==> src/rtl/dmem_arb_pkg.sv <==
// Shared types and constants for the data-memory arbiter.
package dmem_arb_pkg;

    typedef enum logic [1:0] {
        IDLE   = 2'd0,
        ACCESS = 2'd1,
        RESP   = 2'd2
    } state_t;

    localparam logic PORT_CORE   = 1'b0;
    localparam logic PORT_LOADER = 1'b1;

    localparam logic [1:0] ALIGN_MASK = 2'b11;

endpackage

==> src/rtl/dmem_arb_pick.sv <==
// Combinational 2-way request picker.
// DMEM_ARB_RR_EN selects round-robin on ties; otherwise port 0 always wins.
module dmem_arb_pick
    import dmem_arb_pkg::*;
(
    input  logic req0,
    input  logic req1,
    input  logic last,
    output logic sel,
    output logic any
);

    assign any = req0 | req1;

`ifdef DMEM_ARB_RR_EN
    // On a tie the port not granted last time wins.
    assign sel = (req0 && req1) ? ~last : (req0 ? PORT_CORE : PORT_LOADER);
`else
    logic unused_last;
    assign unused_last = last;
    assign sel = req0 ? PORT_CORE : PORT_LOADER;
`endif

endmodule

==> src/rtl/dmem_arbiter.sv <==
// Two-port arbiter and one-access-per-three-cycles sequencer for data_mem.
// DMEM_ARB_RR_EN enables round-robin tie-breaking (default: fixed priority, port 0).
module dmem_arbiter
    import dmem_arb_pkg::*;
#(
    parameter int unsigned ADDR_W    = 32,
    parameter int unsigned DATA_W    = 32,
    parameter int unsigned MEM_DEPTH = 256
) (
    input  logic              clk,
    input  logic              rst_n,
    input  logic              req0,
    input  logic              we0,
    input  logic [ADDR_W-1:0] addr0,
    input  logic [DATA_W-1:0] wdata0,
    input  logic              req1,
    input  logic              we1,
    input  logic [ADDR_W-1:0] addr1,
    input  logic [DATA_W-1:0] wdata1,
    output logic              gnt0,
    output logic              gnt1,
    output logic              rvalid0,
    output logic              rvalid1,
    output logic [DATA_W-1:0] rdata0,
    output logic [DATA_W-1:0] rdata1,
    output logic              err0,
    output logic              err1,
    output logic [31:0]       mem_address,
    output logic              mem_wr_en,
    output logic              mem_read_en,
    output logic [DATA_W-1:0] mem_wr_data,
    input  logic [DATA_W-1:0] mem_data_out
);

    localparam int unsigned IDX_W = ADDR_W - 2;
    localparam logic [IDX_W:0] DEPTH_LIM = (IDX_W + 1)'(MEM_DEPTH);

    state_t state, state_next;

    logic pick_sel, pick_any, last, grant;

    logic              req_we, req_err;
    logic [ADDR_W-1:0] req_addr;
    logic [DATA_W-1:0] req_wdata;

    logic              we_q, err_q, owner_q;
    logic [IDX_W-1:0]  idx_q;
    logic [DATA_W-1:0] wdata_q, rdata_q;

    dmem_arb_pick u_pick (
        .req0 (req0),
        .req1 (req1),
        .last (last),
        .sel  (pick_sel),
        .any  (pick_any)
    );

    assign grant = (state == IDLE) && pick_any;

    assign req_we    = (pick_sel == PORT_CORE) ? we0    : we1;
    assign req_addr  = (pick_sel == PORT_CORE) ? addr0  : addr1;
    assign req_wdata = (pick_sel == PORT_CORE) ? wdata0 : wdata1;
    assign req_err   = ((req_addr[1:0] & ALIGN_MASK) != '0) ||
                       ({1'b0, req_addr[ADDR_W-1:2]} >= DEPTH_LIM);

    always_ff @(posedge clk or negedge rst_n) begin
        if (!rst_n) state <= IDLE;
        else        state <= state_next;
    end

    always_comb begin
        state_next = state;
        case (state)
            IDLE:    if (pick_any) state_next = ACCESS;
            ACCESS:  state_next = RESP;
            RESP:    state_next = IDLE;
            default: state_next = IDLE;
        endcase
    end

    always_ff @(posedge clk or negedge rst_n) begin
        if (!rst_n) begin
            we_q    <= 1'b0;
            err_q   <= 1'b0;
            owner_q <= PORT_CORE;
            idx_q   <= '0;
            wdata_q <= '0;
            rdata_q <= '0;
        end else begin
            if (grant) begin
                we_q    <= req_we;
                err_q   <= req_err;
                owner_q <= pick_sel;
                idx_q   <= req_addr[ADDR_W-1:2];
                wdata_q <= req_wdata;
            end
            if (state == ACCESS)
                rdata_q <= (we_q || err_q) ? '0 : mem_data_out;
        end
    end

`ifdef DMEM_ARB_RR_EN
    always_ff @(posedge clk or negedge rst_n) begin
        if (!rst_n)     last <= PORT_LOADER;
        else if (grant) last <= pick_sel;
    end
`else
    assign last = PORT_LOADER;
`endif

    // gnt is combinational from req, so it is also gated by reset to keep outputs at 0.
    always_comb begin
        gnt0        = 1'b0;
        gnt1        = 1'b0;
        rvalid0     = 1'b0;
        rvalid1     = 1'b0;
        rdata0      = '0;
        rdata1      = '0;
        err0        = 1'b0;
        err1        = 1'b0;
        mem_address = '0;
        mem_wr_en   = 1'b0;
        mem_read_en = 1'b0;
        mem_wr_data = '0;
        case (state)
            IDLE: begin
                if (pick_any && rst_n) begin
                    gnt0 = (pick_sel == PORT_CORE);
                    gnt1 = (pick_sel == PORT_LOADER);
                end
            end
            ACCESS: begin
                mem_address = 32'(idx_q);
                if (!err_q) begin
                    mem_wr_en   = we_q;
                    mem_read_en = ~we_q;
                    if (we_q) mem_wr_data = wdata_q;
                end
            end
            RESP: begin
                if (owner_q == PORT_CORE) begin
                    rvalid0 = 1'b1;
                    rdata0  = rdata_q;
                    err0    = err_q;
                end else begin
                    rvalid1 = 1'b1;
                    rdata1  = rdata_q;
                    err1    = err_q;
                end
            end
            default: ;
        endcase
    end

endmodule

==> config.mk <==
export PLATFORM = asap7
export DESIGN_NAME = dmem_arbiter
export DESIGN_NICKNAME = d
export VERILOG_FILES = /design/src/rtl/dmem_arb_pkg.sv /design/src/rtl/dmem_arb_pick.sv /design/src/rtl/dmem_arbiter.sv
export SDC_FILE = /design/constraint.sdc
export NUM_CORES = 1
export LEC_CHECK = 0
export BUFFER_PORTS_ARGS = -buffer_cell BUFx2_ASAP7_75t_R
export CORE_UTILIZATION = 53
export CORNER = TC
export DETAILED_ROUTE_END_ITERATION = 10
export GPL_TIMING_DRIVEN = 1
export PLACE_DENSITY = 0.92
export SLEW_MARGIN = 40
export SYNTH_ARGS = -nofsm -noshare
export SYNTH_HDL_FRONTEND = slang
export SYNTH_SLANG_ARGS = --single-unit
export TNS_END_PERCENT = 1
==> constraint.sdc <==
# times in ps, capacitances in fF
create_clock -name clk -period 605 [get_ports clk]
set_clock_uncertainty 20 [all_clocks]
set_input_delay 30.25 -clock clk [delete_from_list [all_inputs] [get_ports clk]]
set_output_delay 30.25 -clock clk [all_outputs]
set_load 1 [all_outputs]
==> flow_metrics.tcl, run 1 <==
set metrics [dict create \
    fin_util 0.874 \
    hold_violations 0 \
    vias 9813 \
    p_leak_nw 114 \
    worst-path-stages 5 \
    avgSynthCellArea_um2 0.137 \
    yosys_warnings 1 \
    grt_usage 0.151 \
    clk_pin_slew_ps 35 \
    dp_cells 1085 \
    num_rows 47 \
    dp_hpwl_um 1670 \
    rsz0062_at_grt "no" \
    gp_congestion 0.593 \
    setup_tns_ps 0 \
    synthTopCellsByCount "NOR2x1 (119), DFFASRHQNx1 (99), INVx1 (97)" \
    port_buffers 299 \
    crit_chain "NAND2x2 -> OR3x1 -> BUFx3 -> NOR2x1 -> BUFx2" \
    worstRegToRegCells 7 \
    clock_latency_ps 68 \
    r2r-start "state[1]" \
    fp.dieArea_um2 219 \
    drt_wl_total_um 3320 \
    tritoncts "built" \
    synth_seq_cells 99 \
    crit_family "simple AND/OR/NAND/NOR gates" \
    ios 302 \
    synth_comb_area_leader "compound AO/OA/AOI/OAI gates" \
    critPathMaxFanout 33 \
    slew_violations 0 \
    critPathBufInv 2 \
    r2r_slack_ps 244 \
    yosys.area_share.simple 0.228 \
    avgRoutedWirePerCell_um 2.28 \
    cts.path.max_buffers 2 \
    yosysTopAreaCellShare 0.432 \
    grt_pass1_vias 8344 \
    netlist_instances 635 \
    hold_class "input pin to flip-flop" \
    maxSlewHeadroom 0.436 \
    syn_to_final_growth_pct 62.5 \
    synth_cell_types 32 \
    dr.pass1.iters 4 \
    synthAdderAreaFrac 0 \
    required_ps 555 \
    power_density_mw_per_mm2 6870 \
    status "complete, no violations" \
    die_y_um 14.8 \
    yosys.area_share.xor_xnor 0 \
    synthArstFlopShare 1.00 \
    worstPathArrival_ps 392 \
    cts.htree.levels 3 \
    ys.flop_type "DFFASRHQNx1" \
    antenna_cells 0 \
    fin_nets 1523 \
    ant_nets 0 \
    numCtsBuffers 9 \
    fp.dieW_um 14.8 \
    clock-root-buffer "BUFx4" \
    worst_pin_slew_ps 181 \
    initial_utilization 0.538 \
    maxCapViolations 0 \
    synth_most_common_cell "NOR2x1" \
    setup_viol 0 \
    power_w 0.000970 \
    grt-ovfl-total 0 \
    slowest_delay_ps 81 \
    fin_cells 1456 \
    ir_worst_vdd_mv 2.89 \
    drc 0 \
    dp_slack_ps 252 \
    core-area_um2 162 \
    min_period_ps 442 \
    crit_slowest_cell "DFFASRHQNx1" \
    worstSetupStartpoint "state[1]" \
    vias_per_cell 6.74 \
    drtIter0Drc 241 \
    worstSetupEndpointType "output port" \
    netlist_area_um2 86.9 \
    r2r_end "wdata_q[26]" \
    post-route-period-util 0.731 \
    synth_largest_area_cell "DFFASRHQNx1" \
    drive_gt1_frac 0.583 \
    clock_sinks 99 \
    seq_area_frac_synth 0.432 \
    fmax_ghz 2.26 \
    crit_type "flip-flop to output port" \
    grt_pass1_wl_um 4120 \
    grt_max_degree 87 \
    cp-endpoint "mem_wr_data[21]" \
    synth_compound_area_frac 0.232 \
    startpoint_type "flip-flop" \
    yosys-top-cells-area "DFFASRHQNx1 (43%), NOR2x1 (12%), AOI21x1 (8.2%)" \
    setup_ws_ps 163 \
]
## cells by family (layout without fill, tap and decap cells)
kind of cell	count (synthesis)	in the layout
AO/OA/AOI/OAI	165	165
flip-flops	99	99
other	2	101
AND/OR/NAND/NOR	216	216
buffers and inverters	153	781
## flip-flops by register name (all words and copies together), names as in the netlist
signal,flops
rdata_q,32
wdata_q,32
idx_q,30
state,2
err_q,1
owner_q,1
we_q,1
## layout by cell type (no fill, tap or decap), types with 4 or more instances in the layout
master / synthesis / routed
OA21x2: 5 / 5
BUFx3: 4 / 6
AOI21x1: 61 / 61
OA211x2: 61 / 61
NOR2x2: 9 / 9
AO22x1: 4 / 4
OR3x1: 4 / 4
AO22x2: 29 / 29
NOR2x1: 119 / 119
BUFx2: 35 / 648
DFFASRHQNx1: 99 / 99
TIEHIx1: 1 / 99
OR5x1: 9 / 9
BUFx4: 0 / 9
NAND2x1: 65 / 65
INVx1: 97 / 97
## metal layers
metal  GRT usage  up-vias  wire, um
M2         0.279     4943       806
M6             0        2         3
M7             0        -         1
M5        0.0607        4       282
M1             -     3396         -
M4        0.0722      264       573
M3         0.326     1204      1650
## stage by stage
stage	area [um2]	hold WS [ps]
2_1_floorplan	91.3	-10.9
3_3_place_gp	112	29.2
3_5_place_dp	112	30.3
4_1_cts	130	-23.4
5_1_grt	141	1.71
6_report	141	4.69
## tightest hold or removal path, cell delays in order
cell and delay [ps]:
BUFx2 15, BUFx2 17, BUFx2 17, AO22x2 18, BUFx2 17
## timing repair
action	4_1_cts	5_1_grt
setup buffers	0	0
gates resized for setup	0	0
hold endpoints to repair	132	54
endpoints found under the setup margin	0	0
hold buffers	222	128
## worst min path at each step
stage,startpoint,to,depth (start not counted),slack [ps]
2_1_floorplan,rst_n,err_q,0,-11
6_report,mem_data_out[11],rdata_q[11],5,5
3_3_place_gp,rst_n,wdata_q[0],1,29
3_5_place_dp,rst_n,wdata_q[0],1,30
5_1_grt,mem_data_out[11],rdata_q[11],5,2
4_1_cts,wdata1[11],wdata_q[11],4,-23
## area by class of cell
cell class	count	area (um2)
timing repair buffer	663	50.0
sequential	99	37.5
tie	101	4.42
clock inverter	5	0.714
fill	512	20.4
clock buffer	11	1.33
multi-input combinational	381	40.0
tap	94	2.74
inverter	102	4.64
## power by group
group / switching, W / internal [W] / leakage, nW
Clock: 0.0000732 / 0.0000459 / 2.32
Combinational: 0.000251 / 0.000258 / 94.6
Sequential: 0.0000743 / 0.000268 / 16.9
No activity file was read; power rests on OpenSTA's default activity.
==> run 2: changes to the inputs <==
ABC_AREA = 1   (was default)
CORE_UTILIZATION = 50   (was 53)
PLACE_DENSITY = 0.88   (was 0.92)
clock period = 415 ps   (was 605 ps; I/O delays follow)
==> flow_metrics.tcl, run 2 <==
set metrics [dict create \
    clkPwrFrac 0.131 \
    ios 302 \
    netlist_area_um2 90.3 \
    startpoint_type "flip-flop" \
    hold_class "input pin to async pin" \
    drt_wl_total_um 3000 \
    grt.m4_usage 0.0543 \
    clk_pin_slew_ps 28 \
    clock-root-buffer "BUFx4" \
    yosys-top-cells-area "DFFASRHQNx1 (42%), AND2x2 (20%), AO21x1 (9.1%)" \
    synth_seq_cells 99 \
    combPwrFrac 0.540 \
    grt-ovfl-total 0 \
    fp.dieW_um 15.4 \
    numCtsBuffers 9 \
    min_period_ps 377 \
    p_leak_nw 124 \
    maxCapViolations 0 \
    slowest_delay_ps 84 \
    m4WireLength_um 427 \
    fmax_ghz 2.65 \
    critPathBufInv 2 \
    p_switching_w 0.000450 \
    p_int_w 0.000771 \
    sw_frac_of_total 0.368 \
    dr.pass1.iters 4 \
    drive_gt1_frac 0.640 \
    holdWs_ps 2.98 \
    worstSetupEndpointType "output port" \
    grt-busiest-layer "M2" \
    synth_comb_area_leader "simple AND/OR/NAND/NOR gates" \
    core-area_um2 177 \
    fin_util 0.816 \
    clock_sinks 99 \
    crit_slowest_cell "DFFASRHQNx1" \
    power_density_mw_per_mm2 8440 \
    worst_pin_slew_ps 194 \
    maxSlewHeadroom 0.395 \
    initial_utilization 0.509 \
    hold_buffers 241 \
    drtIter0Drc 251 \
    mostFrequentLayoutCells "BUFx2 (669), AND2x2 (205), INVx1 (114)" \
    avgRoutedWirePerCell_um 1.91 \
    synthTopCellsByCount "AND2x2 (205), INVx1 (114), DFFASRHQNx1 (99)" \
    post-route-period-util 0.908 \
    rsz0062_at_grt "no" \
    yosys.area_share.simple 0.303 \
    dp_hpwl_um 1740 \
    grt_pass1_wl_um 4210 \
    wl_m2_um 870 \
    avgSynthCellArea_um2 0.125 \
    top_regs "rdata_q (32), wdata_q (32), idx_q (30)" \
    port_buffers 299 \
    antenna_cells 0 \
    crit_chain "NOR2x2 -> AND3x1 -> BUFx3 -> BUFx2" \
    vias 9618 \
    fp.dieArea_um2 238 \
    status "complete, no violations" \
    p_seq_frac 0.329 \
    hold_violations 0 \
    yosys.area_share.xor_xnor 0 \
    cts_setup_buffers 0 \
    cts.htree.levels 3 \
    critPathMaxFanout 18 \
    grt_usage 0.135 \
    synth_largest_area_cell "DFFASRHQNx1" \
    m2_usage 0.281 \
    yosys_warnings 1 \
    drc 0 \
    tritoncts "built" \
    clock_latency_ps 66 \
    syn_to_final_growth_pct 60.1 \
    fin_nets 1632 \
    setup_viol 0 \
    crit_type "flip-flop to output port" \
    slew_violations 0 \
    synth_cell_types 25 \
    grt_use_m3 0.276 \
    dp_cells 1183 \
    grt_pass1_vias 8566 \
    worstPathArrival_ps 336 \
    cts.path.max_buffers 2 \
    fin_cells 1569 \
    routed-wl-m3_um 1510 \
    synthAdderAreaFrac 0 \
    ir_worst_vdd_mv 3.27 \
    ys.flop_type "DFFASRHQNx1" \
    synth_compound_area_frac 0.173 \
    seq_area_frac_synth 0.416 \
    crit_family "simple AND/OR/NAND/NOR gates" \
    gp_congestion 0.576 \
    ant_nets 0 \
    setup_tns_ps 0 \
    netlist_instances 724 \
    yosysTopAreaCellShare 0.416 \
    synthArstFlopShare 1.00 \
    required_ps 374 \
    die_y_um 15.4 \
    grt_max_degree 69 \
    ctsResizeCount 0 \
    vias_per_cell 6.13 \
    num_rows 49 \
    r2r_slack_ps 41 \
    mostFrequentLayoutCell "BUFx2" \
    synth_most_common_cell "AND2x2" \
]
run 2: stage by stage:
| stage | cell area [um2] | worst slack, ps | power (W) |
|---|---|---|---|
| 2_1_floorplan | 94.6 | 167 | 0.000836 |
| 3_5_place_dp | 116 | 80.4 | 0.000920 |
| 3_3_place_gp | 116 | 84.0 | 0.000911 |
| 6_report | 145 | 38.2 | 0.00122 |
| 5_1_grt | 145 | 26.1 | 0.00126 |
| 4_1_cts | 135 | 40.3 | 0.00115 |
run 2: area by class of cell:
type,count,area (um2)
Multi-Input combinational cell,458,43.0
Tie cell,101,4.42
Sequential cell,99,37.5
Tap cell,98,2.86
Fill cell,663,32.6
Clock inverter,3,0.233
Inverter,116,5.10
Clock buffer,13,1.47
Timing Repair Buffer,681,50.0
run 2: worst paths after layout:
kind                       startpoint     endpoint  cells after the start
min in group clk             addr0[7]     idx_q[5]                      5
hold / removal                  rst_n     state[1]                      5
max in group asynchronous       rst_n    idx_q[26]                      5
setup reg to reg             state[1]    idx_q[15]                      7
setup / recovery             state[0]  mem_read_en                      4
hold reg to reg              idx_q[9]     idx_q[9]                      1
run 2: kinds of logic (layout without fill, tap and decap cells):
group	after synthesis	count (layout)
AO/OA/AOI/OAI	150	150
buffers and inverters	165	813
flip-flops	99	99
other	2	101
AND/OR/NAND/NOR	308	308
run 2: power groups by stage:
stage,Clock [W],Sequential (W),Combinational [W]
after floorplan,0,0.000403,0.000432
after global placement,0,0.000405,0.000506
after detailed placement,0,0.000408,0.000513
after CTS,0.000160,0.000400,0.000589
after global routing,0.000168,0.000406,0.000684
final,0.000160,0.000402,0.000659
run 2: tightest hold or removal path, stage by stage:
cell	delay, ps
BUFx2	13
BUFx2	15
BUFx2	16
BUFx3	22
BUFx6f	36
run 2: layer usage:
metal | vias up | part of all wire
M2 | 4963 | 0.29
M6 | 0 | 0
M1 | 3603 | -
M7 | - | 0
M3 | 859 | 0.50
M5 | 0 | 0.062
M4 | 193 | 0.14
==> run 3: changes to the inputs <==
CELL_PAD_IN_SITES_DETAIL_PLACEMENT = 0   (was default)
CELL_PAD_IN_SITES_GLOBAL_PLACEMENT = 1   (was default)
CORE_UTILIZATION = 37   (was 50)
PLACE_DENSITY = 0.87   (was 0.88)
==> flow_metrics.tcl, run 3 (same netlist as run 2, synthesis figures left out) <==
set metrics [dict create \
    fp.dieW_um 17.6 \
    route.top_layer_used "M5" \
    holdWs_ps 2.59 \
    worstSetupEndpointType "output port" \
    hold_violations 0 \
    maxSlewHeadroom 0.411 \
    worstPathArrival_ps 339 \
    dp_cells 1198 \
    fmax_ghz 2.63 \
    vias 9039 \
    drive_gt1_frac 0.646 \
    gp_congestion 0.542 \
    fp.dieArea_um2 310 \
    slew_violations 0 \
    num_rows 57 \
    clock_sinks 99 \
    p_int_w 0.000792 \
    setup_viol 0 \
    clock-root-buffer "BUFx4" \
    power_w 0.00124 \
    combPwrFrac 0.545 \
    tritoncts "built" \
    cts.path.max_buffers 2 \
    grt_pass1_vias 8291 \
    p_seq_frac 0.320 \
    top_regs "rdata_q (32), wdata_q (32), idx_q (30)" \
    post-route-period-util 0.916 \
    maxCapViolations 0 \
    hold_class "input pin to flip-flop" \
    p_switching_w 0.000453 \
    syn_to_final_growth_pct 63.1 \
    ios 302 \
    grt-ovfl-total 0 \
    crit_type "flip-flop to output port" \
    clock_latency_ps 67 \
    antenna_cells 0 \
    routed-wl-m3_um 1300 \
    initial_utilization 0.377 \
    sw_frac_of_total 0.364 \
    hold_buffers 246 \
    fin_cells 1611 \
    drtIter0Drc 132 \
    fin_util 0.615 \
    ant_nets 0 \
    min_period_ps 380 \
    avgRoutedWirePerCell_um 1.70 \
    mostFrequentLayoutCells "BUFx2 (693), AND2x2 (205), INVx1 (114)" \
    nFillCells 1246 \
    port_buffers 299 \
    drt_wl_total_um 2740 \
    grt_pass1_wl_um 3980 \
    dp_hpwl_um 1770 \
    numCtsBuffers 9 \
    critPathMaxFanout 20 \
    p_leak_nw 126 \
    rsz0062_at_grt "no" \
    worstSetupStartpoint "state[1]" \
    setup_tns_ps 0 \
    wl_m2_um 958 \
    grt_usage 0.0996 \
    die_y_um 17.6 \
    clkPwrFrac 0.134 \
    ir_worst_vdd_mv 2.77 \
    vias_per_cell 5.61 \
    m4WireLength_um 358 \
    status "complete, no violations" \
    drc 0 \
    fin_nets 1658 \
    grt_max_degree 69 \
    cts.htree.levels 3 \
    required_ps 374 \
    dr.pass1.iters 4 \
    power_density_mw_per_mm2 8450 \
    mostFrequentLayoutCell "BUFx2" \
    r2r-start "state[0]" \
    startpoint_type "flip-flop" \
    cts_setup_buffers 0 \
    holdCritStartpoint "wdata0[0]" \
    core-area_um2 239 \
    clk_pin_slew_ps 31 \
    worst_pin_slew_ps 188 \
    ctsResizeCount 0 \
]
-- run 3: cell count changes in the layout (fill, tap and decap cells not counted), sizes merged --
cell and delta:
CKINVDC +1, BUF +24, INV +1
-- run 3: final cells by class --
class,count,area (um2),area share
Timing Repair Buffer,707,51.9,0.353
Sequential cell,99,37.5,0.255
Clock buffer,11,1.27,0.00861
Tie cell,101,4.42,0.0300
Inverter,116,5.10,0.0347
Multi-Input combinational cell,458,43.0,0.292
Tap cell,114,3.32,0.0226
Clock inverter,5,0.744,0.00505
-- run 3: path summary, 6_finish.rpt --
path | to | slack, ps | cells after the start
setup / recovery | mem_read_en | 35 | 5
hold / removal | wdata_q[0] | 3 | 5
setup reg to reg | idx_q[13] | 79 | 6
hold reg to reg | idx_q[9] | 38 | 1
max in group asynchronous | rdata_q[9] | 298 | 5
min in group asynchronous | idx_q[8] | 5 | 5
-- run 3: metrics by stage --
stage / setup slack, ps / cell area, um2
4_1_cts: 34.9 / 136
3_3_place_gp: 98.4 / 116
3_5_place_dp: 93.3 / 116
2_1_floorplan: 167 / 94.6
5_1_grt: 18.4 / 147
6_report: 34.8 / 147
-- run 3: per-layer routing --
metal,global-route usage,vias to the layer above
M3,0.199,627
M1,-,3655
M6,0,0
M4,0.0390,146
M5,0.0288,0
M2,0.221,4611
M7,0,-
-- run 3: power groups by stage --
stage               combinational, W  sequential, W  clock (W)
floorplan                   0.000432       0.000403          0
finish                      0.000679       0.000399   0.000167
CTS                         0.000610       0.000399   0.000169
global placement            0.000514       0.000406          0
global route                0.000714       0.000404   0.000177
detailed placement          0.000517       0.000408          0
-- run 3: worst max-delay path, stage by stage, from the launching register on --
cell and delay (ps):
DFFASRHQNx1 71, INVx1 25, NOR2x2 19, AND3x1 67, BUFx3 52, BUFx2 29
